$ cat config.mk
export PLATFORM = asap7
export DESIGN_NAME = pipe_stage_hs_flat
export DESIGN_NICKNAME = d
export VERILOG_FILES = /design/src/rtl/pipe_stage_hs_if.sv /design/src/rtl/pipe_stage_hs.sv /design/src/flat_wrapper.sv
export SDC_FILE = /design/constraint.sdc
export NUM_CORES = 1
export LEC_CHECK = 0
export ABC_AREA = 1
export BUFFER_PORTS_ARGS = -buffer_cell BUFx2_ASAP7_75t_R
export CORE_MARGIN = 0.5
export CORE_UTILIZATION = 46
export CORNER = BC
export CTS_CLUSTER_DIAMETER = 5
export DETAILED_ROUTE_END_ITERATION = 7
export PLACE_DENSITY = 0.77
export SKIP_CTS_REPAIR_TIMING = 1
export SYNTH_ARGS = -nofsm -noshare
export SYNTH_HDL_FRONTEND = slang
export SYNTH_SLANG_ARGS = --single-unit
$ cat constraint.sdc
# times in ps, capacitances in fF
create_clock -name clk -period 160 [get_ports clk]
set_clock_uncertainty 20 [all_clocks]
set_input_delay 24 -clock clk [delete_from_list [all_inputs] [get_ports clk]]
set_output_delay 24 -clock clk [all_outputs]
set_load 3 [all_outputs]
$ cat src/rtl/pipe_stage_hs_if.sv
// pipe_stage_hs_if
//  Valid/ready/data bundle for one side of a pipeline stage boundary.
//  Parameter:
//   WIDTH  payload width in bits
//  Signals:
//   valid  producer has a beat this cycle
//   ready  consumer accepts a beat this cycle
//   data   payload of the offered beat
//  Modports:
//   master  producer side (drives valid/data, observes ready)
//   slave   consumer side (observes valid/data, drives ready)
interface pipe_stage_hs_if #(
  parameter int WIDTH = 16
);
  logic             valid;
  logic             ready;
  logic [WIDTH-1:0] data;

  modport master (output valid, output data, input ready);
  modport slave  (input valid, input data, output ready);
endinterface

$ cat src/rtl/pipe_stage_hs.sv
// pipe_stage_hs
//  Generic pipeline stage register with valid/ready handshake, flush and a
//  saturating back-pressure counter. One instance sits on each stage boundary
//  and carries a packed WIDTH-bit stage bundle with one cycle of latency.
//  Optional feature (compile-time macro PIPE_SKID_EN):
//   defined   - 1-entry skid register, registered in_ready = !skid_valid,
//               capacity 2 beats, strict FIFO order (main before skid)
//   undefined - in_ready = !out_valid | out_ready (combinational), capacity 1
//  Parameters:
//   WIDTH  payload width in bits
//   CNT_W  width of stall_cnt
//  Ports:
//   clk        clock, all state updates on rising edge
//   rst        synchronous active-high reset
//   in_if      upstream side (slave): valid/data in, ready out
//   out_if     downstream side (master): valid/data out, ready in
//   flush      discard all held beats, including one accepted this cycle
//   cnt_clr    clear stall_cnt (wins over an increment)
//   stall_cnt  cycles with out_valid & !out_ready, saturating at all-ones
module pipe_stage_hs #(
  parameter int WIDTH = 16,
  parameter int CNT_W = 8
) (
  input  logic                   clk,
  input  logic                   rst,
  pipe_stage_hs_if.slave         in_if,
  pipe_stage_hs_if.master        out_if,
  input  logic                   flush,
  input  logic                   cnt_clr,
  output logic [CNT_W-1:0]       stall_cnt
);

  localparam logic [CNT_W-1:0] CNT_MAX = '1;

  logic             r_out_valid;
  logic [WIDTH-1:0] r_out_data;
  logic [CNT_W-1:0] r_stall_cnt;

  logic w_in_ready;
  logic w_in_acc;
  logic w_out_acc;
  logic w_stalled;

  assign w_out_acc = r_out_valid & out_if.ready;
  assign w_stalled = r_out_valid & ~out_if.ready;
  assign w_in_acc  = in_if.valid & w_in_ready;

`ifdef PIPE_SKID_EN
  logic             r_skid_valid;
  logic [WIDTH-1:0] r_skid_data;

  // Registered ready: upstream timing never sees out_ready.
  assign w_in_ready = ~r_skid_valid;

  always_ff @(posedge clk) begin
    if (rst) begin
      r_out_valid  <= 1'b0;
      r_out_data   <= '0;
      r_skid_valid <= 1'b0;
      r_skid_data  <= '0;
    end else if (flush) begin
      // Drop both held beats and anything offered this cycle; main data
      // is left as-is since out_valid already marks it dead.
      r_out_valid  <= 1'b0;
      r_skid_valid <= 1'b0;
      r_skid_data  <= '0;
    end else if (w_out_acc && r_skid_valid) begin
      // Head leaves, skid beat moves up. in_ready is low, so no new beat.
      r_out_data   <= r_skid_data;
      r_out_valid  <= 1'b1;
      r_skid_valid <= 1'b0;
    end else if (w_in_acc && !w_stalled) begin
      r_out_data  <= in_if.data;
      r_out_valid <= 1'b1;
    end else if (w_in_acc) begin
      // Head is stuck: park the new beat behind it.
      r_skid_data  <= in_if.data;
      r_skid_valid <= 1'b1;
    end else if (w_out_acc) begin
      r_out_valid <= 1'b0;
    end
  end
`else
  // Single-entry stage: a beat may enter whenever the head is empty or leaving.
  assign w_in_ready = ~r_out_valid | out_if.ready;

  always_ff @(posedge clk) begin
    if (rst) begin
      r_out_valid <= 1'b0;
      r_out_data  <= '0;
    end else if (flush) begin
      r_out_valid <= 1'b0;
    end else if (w_in_acc && !w_stalled) begin
      r_out_data  <= in_if.data;
      r_out_valid <= 1'b1;
    end else if (w_out_acc) begin
      r_out_valid <= 1'b0;
    end
  end
`endif

  // Back-pressure counter; independent of flush.
  always_ff @(posedge clk) begin
    if (rst || cnt_clr) begin
      r_stall_cnt <= '0;
    end else if (w_stalled && (r_stall_cnt != CNT_MAX)) begin
      r_stall_cnt <= r_stall_cnt + 1'b1;
    end
  end

  assign in_if.ready  = w_in_ready;
  assign out_if.valid = r_out_valid;
  assign out_if.data  = r_out_data;
  assign stall_cnt    = r_stall_cnt;

endmodule

$ cat src/flat_wrapper.sv
// flat-port wrapper written by rule: the top's interface ports become plain ports
module pipe_stage_hs_flat 
#(
  parameter int WIDTH = 16,
  parameter int CNT_W = 8
)
  (clk, rst, flush, cnt_clr, stall_cnt, in_if_valid, in_if_data, in_if_ready, out_if_valid, out_if_data, out_if_ready);
  pipe_stage_hs_if #(.WIDTH(WIDTH)) in_if_i ();
  pipe_stage_hs_if #(.WIDTH(WIDTH)) out_if_i ();
  input  logic clk;
  input  logic rst;
  input  logic flush;
  input  logic cnt_clr;
  output logic [CNT_W-1:0] stall_cnt;
  input wire logic [$bits(in_if_i.valid)-1:0] in_if_valid;
  input wire logic [$bits(in_if_i.data)-1:0] in_if_data;
  output wire logic [$bits(in_if_i.ready)-1:0] in_if_ready;
  output wire logic [$bits(out_if_i.valid)-1:0] out_if_valid;
  output wire logic [$bits(out_if_i.data)-1:0] out_if_data;
  input wire logic [$bits(out_if_i.ready)-1:0] out_if_ready;
  assign in_if_i.valid = in_if_valid;
  assign in_if_i.data = in_if_data;
  assign in_if_ready = in_if_i.ready;
  assign out_if_valid = out_if_i.valid;
  assign out_if_data = out_if_i.data;
  assign out_if_i.ready = out_if_ready;
  pipe_stage_hs #(.WIDTH(WIDTH), .CNT_W(CNT_W)) u_core (.clk(clk), .rst(rst), .in_if(in_if_i), .out_if(out_if_i), .flush(flush), .cnt_clr(cnt_clr), .stall_cnt(stall_cnt));
endmodule
==> summary.md, run 1 <==
| Metric | Value |
|---|---|
| Run status | `finished, violations left` |
| Failing checks | `negative hold slack, negative setup slack` |
| Least-Margin Pin Slew | `69.8 ps` |
| Lkg Pwr | `19.7 nW` |
| Via count | `1518` |
| Clk buf depth | `2` |
| Htree depth | `1` |
| WHS | `-0.330 ps` |
| Worst setup margin | `-24.0 ps` |
| Initial DRC Count | `25` |
| Setup violators final | `27` |
| Worst relative slew slack | `78.2%` |
| Total Neg Setup Slack | `-285 ps` |
| Global-route usage over all layers | `7.30%` |
| Root buffer cell | `BUFx2` |
| RSZ-0062 raised after global routing | `true` |
| Die Y | `7.23 µm` |
| Sequential fraction of the synthesis area | `40.8%` |
| Commonest non-fill, non-tap cell in the layout | `BUFx2` |
| Layout Cells excl Fill | `298` |
| Via/cell ratio | `5.09` |
| Routability cong. | `0.490` |
| Hold Crit Class | `primary input to flip-flop` |
| Fin nets | `277` |
| Vias in the first global route | `1319` |
| Effective utilization at floorplan | `48.9%` |
| Critical Path End Type | `output port` |
| Largest net degree at the start of global routing | `18` |
| DP Cell Count | `240` |
| Pre-Repair DR Iteration Count | `2` |
| Synth warnings | `1` |
| CTS Buf Count | `3` |
| Synth unique cells | `16` |
| CTS tree | `done` |
| Area Overhead vs Synth | `61.4%` |
| Worst-path clk slew | `35 ps` |
| Top-Level Pins | `48` |
| Layout cell share with drive strength beyond 1 | `62.2%` |
| Port Buffers | `47` |
| Clock sinks | `25` |
| Commonest cells after routing, fill and taps aside | `BUFx2, BUFx3, DFFHQNx1` |
| DIE AREA | `52.3 µm²` |
| Setup CP Type | `flip-flop to output port` |
| Peak VDD IR | `0.00554 V` |
| Worst skew pair latency | `38 ps` |
| Final min period | `184 ps` |
| Post-detailed-route count of antenna-violating nets | `0` |
| Global-route wire length before repair | `481 µm` |
| Cell Area, Synth | `17.9 µm²` |
| Place WS | `-3.18 ps` |
| Congestion Overflow GR | `0` |
| Nature of the critical path startpoint | `flip-flop` |
| Final Util | `78.9%` |
| Remaining DRCs | `0` |
| Post-synthesis register bit count | `25` |
| Crit path arrival time | `140 ps` |
| Fin. Hold Viols | `1` |
| Syn_nets | `162` |
| Part of the cycle the worst path needs | `115%` |
| CP required | `116 ps` |
| Largest area contributor in the netlist | `DFFHQNx1` |
| DIE WIDTH | `7.23 µm` |
| Row cnt | `22` |
| WL final | `371 µm` |
| Diodes inserted | `0` |
| Max Transition Viols Final | `0` |
| Max cap viols | `0` |
| Power per cell area | `17800 nW/µm²` |
| Worst-path fanout max | `4` |
| Placeable core region | `36.6 µm²` |
| Share of the synthesized area in the top cell type | `40.8%` |
| Avg WL per Cell | `1.24 µm` |
| Cells after synthesis | `140` |
| Synth Area per Inst | `0.128 µm²` |
| Dpl hpwl | `241 µm` |
| Highest Clock Rate | `5430 MHz` |
| Area contributors post-synth | `DFFHQNx1, AOI21x1, OA21x2, NOR2x1, INVx1` |
final timing paths:
kind                                      start                                 end  slack [ps]  depth (start not counted)
max            u_core.out_if.valid$_SDFFE_PP0P_                         in_if_ready         -24                          4
min                                     cnt_clr    u_core.stall_cnt[0]$_SDFFE_PP0P_        -0.3                          4
max reg2reg    u_core.out_if.valid$_SDFFE_PP0P_  u_core.out_if.data[9]$_SDFFE_PP0P_         -19                          7
min reg2reg  u_core.out_if.data[8]$_SDFFE_PP0P_  u_core.out_if.data[8]$_SDFFE_PP0P_          29                          2
routing by layer:
| metal | part of all wire [%] | vias up | wire [µm] | global-route usage, % |
|---|---|---|---|---|
| M3 | 53 | 70 | 198 | 14.7 |
| M1 | - | 658 | - | - |
| M4 | 5.9 | 26 | 22 | 2.22 |
| M7 | 0 | - | 0 | 0 |
| M6 | 0 | 0 | 0 | 0 |
| M5 | 4.3 | 0 | 16 | 4.36 |
| M2 | 36 | 764 | 134 | 14.5 |
critical path, stage by stage (launching register included):
cell and delay [ps]:
DFFHQNx1 49, NOR2x2 18, INVx6 8, BUFx6f 13
BUFx6f 12
through the flow:
stage / area [µm²] / power (W)
floorplan: 17.9 / 0.000323
global placement: 23.4 / 0.000350
detailed placement: 23.4 / 0.000352
CTS: 23.8 / 0.000487
global route: 28.9 / 0.000525
finish: 28.9 / 0.000515
cells in the mapped netlist:
library cell  count
INVx1            30
DFFHQNx1         25
AOI21x1          18
NOR2x1           18
OA21x2           18
OAI21x1           7
NAND2x1           6
BUFx6f            3
NAND2x2           3
NOR2x2            3
AND2x2            2
BUFx3             2
NOR3x1            2
AO31x2            1
INVx6             1
OR2x2             1
state kept, by name, indices dropped and copies added (netlist names):
signal,flops
u_core.out_if.data,16
u_core.stall_cnt,8
u_core.out_if.valid,1
area by class of cell:
class                   instances  area [µm²]
well taps                      44        1.28
fillers                       163        7.71
inverters                      31        1.56
multi-input cells              79        8.66
clock buffers                   4       0.452
repair buffers                115        9.59
flip-flops and latches         25        7.30
cells by family (layout without fill, tap and decap cells):
family | Yosys count | count (layout) | share of synthesized area (%)
simple gates | 35 | 35 | 19.9
compound gates | 44 | 44 | 27.9
buf+inv | 36 | 150 | 11.4
flops | 25 | 25 | 40.8
report_power, final:
group          internal (W)  switching [W]
Sequential         0.000248     0.00000894
Clock             0.0000683      0.0000763
Combinational     0.0000617      0.0000514
(Power assumes the default switching activity.)
==> run 2: changes to the inputs <==
Settings changed: CORE_UTILIZATION 46 to 25, PLACE_DENSITY 0.77 to not set.
==> summary.md, run 2 (same netlist as run 1, synthesis figures left out) <==
| Metric | Value |
|---|---|
| Nature of the critical path startpoint | `flip-flop` |
| Worst-path fanout max | `4 (unchanged)` |
| CP required | `116 ps (about the same)` |
| CTS Buf Count | `3 (unchanged)` |
| Vias in the first global route | `1300 (-1.4%)` |
| CP startpoint | `u_core.out_if.valid$_SDFFE_PP0P_` |
| Commonest cells after routing, fill and taps aside | `BUFx2, DFFHQNx1, BUFx3` |
| Fin nets | `285 (+2.9%)` |
| Routability cong. | `0.536 (+9.2%)` |
| Via count | `1577 (+3.9%)` |
| Reg2reg path depth | `7 (unchanged)` |
| Diodes inserted | `0 (unchanged)` |
| Clock sinks | `25 (unchanged)` |
| Initial DRC Count | `0 (-100%)` |
| Crit path to | `in_if_ready` |
| Effective utilization at floorplan | `25.5% (-23 points)` |
| Clk buf depth | `2 (unchanged)` |
| Worst-path clk slew | `32 ps (-2 ps)` |
| Die Y | `9.46 µm (+31%)` |
| Worst relative slew slack | `77.2% (-1.0 points)` |
| Remaining DRCs | `0 (unchanged)` |
| Root buffer cell | `BUFx2` |
| R2R setup slack | `-13 ps (+6 ps)` |
| Final min period | `180 ps (-4.38 ps)` |
| Run status | `finished, violations left` |
| Highest Clock Rate | `5570 MHz (+2.4%)` |
| Row cnt | `31 (+41%)` |
| Global-route wire length before repair | `519 µm (+7.9%)` |
| Max cap viols | `0 (unchanged)` |
| Max Transition Viols Final | `0 (unchanged)` |
| DIE WIDTH | `9.46 µm (+31%)` |
| Worst skew pair latency | `37 ps (-2 ps)` |
| Total Neg Setup Slack | `-224 ps (+60.8 ps)` |
| Commonest non-fill, non-tap cell in the layout | `BUFx2` |
| Reg2reg start | `u_core.out_if.valid$_SDFFE_PP0P_` |
| Congestion Overflow GR | `0 (unchanged)` |
| Lkg Pwr | `20.1 nW (+1.8%)` |
| Largest register FFs | `16 (unchanged)` |
| Htree depth | `1 (unchanged)` |
| CTS tree | `done` |
| Fin. Hold Viols | `0 (-1)` |
| Crit path arrival time | `136 ps (-4 ps)` |
| M2 Routed Length | `153 µm (+14%)` |
| Power per cell area | `16100 nW/µm² (-9.7%)` |
| Part of the cycle the worst path needs | `112% (-2.7 points)` |
| Pre-Repair DR Iteration Count | `1 (-1)` |
| DIE AREA | `89.4 µm² (+71%)` |
| Setup CP Type | `flip-flop to output port` |
| DR WL M4 | `30 µm (+36%)` |
| Port Buffers | `47 (unchanged)` |
| Critical Path End Type | `output port` |
| Layout cell share with drive strength beyond 1 | `63.0% (+0.77 points)` |
| Least-Margin Pin Slew | `73.1 ps (+3.27 ps)` |
| Hold Crit Class | `primary input to flip-flop` |
| RR Endpoint | `u_core.stall_cnt[5]$_SDFFE_PP0P_` |
| Top-Level Pins | `48 (unchanged)` |
| Placeable core region | `70.1 µm² (+92%)` |
| RSZ-0062 raised after global routing | `true` |
| Area Overhead vs Synth | `67.0%` |
| Placed standard-cell area | `24.3 µm² (+4.1%)` |
| Design Area, Final | `29.9 µm² (+3.5%)` |
| Avg WL per Cell | `1.15 µm (-7.5%)` |
| Dpl hpwl | `260 µm (+7.9%)` |
| Global-route usage over all layers | `4.54% (-2.8 points)` |
| Place WS | `-5.89 ps (-2.71 ps)` |
| Post-detailed-route count of antenna-violating nets | `0 (unchanged)` |
| WL final | `373 µm (+0.54%)` |
| M3 WL | `179 µm (-9.6%)` |
| Via/cell ratio | `4.87 (-4.4%)` |
| Largest net degree at the start of global routing | `15 (-3)` |
| Failing checks | `negative setup slack` |
| Fill count | `360 (+120%)` |
| Setup violators final | `29 (+7.4%)` |
| Final Util | `42.6% (-36 points)` |
| Worst setup margin | `-19.6 ps (+4.38 ps)` |
| Peak VDD IR | `0.00349 V (-37%)` |
-- run 2: layer usage --
layer  part of all wire (%)  GRT usage [%]  up-vias
M5                      2.4           1.35        0
M7                        0              0        -
M3                       48           8.12       67
M4                      8.0           2.74       18
M6                        0              0        0
M1                        -              -      675
M2                       41           10.1      817
-- run 2: worst min path at each step --
stage / start / to / depth (start not counted)
CTS: in_if_valid / u_core.out_if.valid$_SDFFE_PP0P_ / 3
global placement: in_if_valid / u_core.out_if.valid$_SDFFE_PP0P_ / 3
floorplan: in_if_valid / u_core.out_if.valid$_SDFFE_PP0P_ / 2
detailed placement: in_if_valid / u_core.out_if.valid$_SDFFE_PP0P_ / 3
global route: in_if_data[1] / u_core.out_if.data[1]$_SDFFE_PP0P_ / 4
finish: in_if_data[8] / u_core.out_if.data[8]$_SDFFE_PP0P_ / 4
-- run 2: per-stage QoR --
step	total power, W	std cells	hold slack (ps)
6_report	0.000481	324	1.91
5_1_grt	0.000497	324	0.735
4_1_cts	0.000455	267	-23.2
3_5_place_dp	0.000353	263	19.9
3_3_place_gp	0.000353	263	20.2
2_1_floorplan	0.000323	140	5.02
-- run 2: report_power, final --
part	switching [W]	total, W	internal (W)
clock network	0.0000742	0.000108	0.0000337
logic	0.0000515	0.000116	0.0000649
registers	0.00000880	0.000257	0.000248
total	0.000135	0.000481	0.000347
-- run 2: layout make-up --
class / instances / area [µm²] / area share, %
Timing Repair Buffer: 123 / 10.3 / 34.6
Multi-Input combinational cell: 79 / 8.54 / 28.6
Sequential cell: 25 / 7.30 / 24.5
Tap cell: 62 / 1.81 / 6.05
Inverter: 31 / 1.59 / 5.32
Clock buffer: 4 / 0.292 / 0.977
-- run 2: critical path, stage by stage, from the launching register on --
cell      delay [ps]
DFFHQNx1          49
NOR2x2            17
INVx6              7
BUFx6f            13
BUFx6f            12
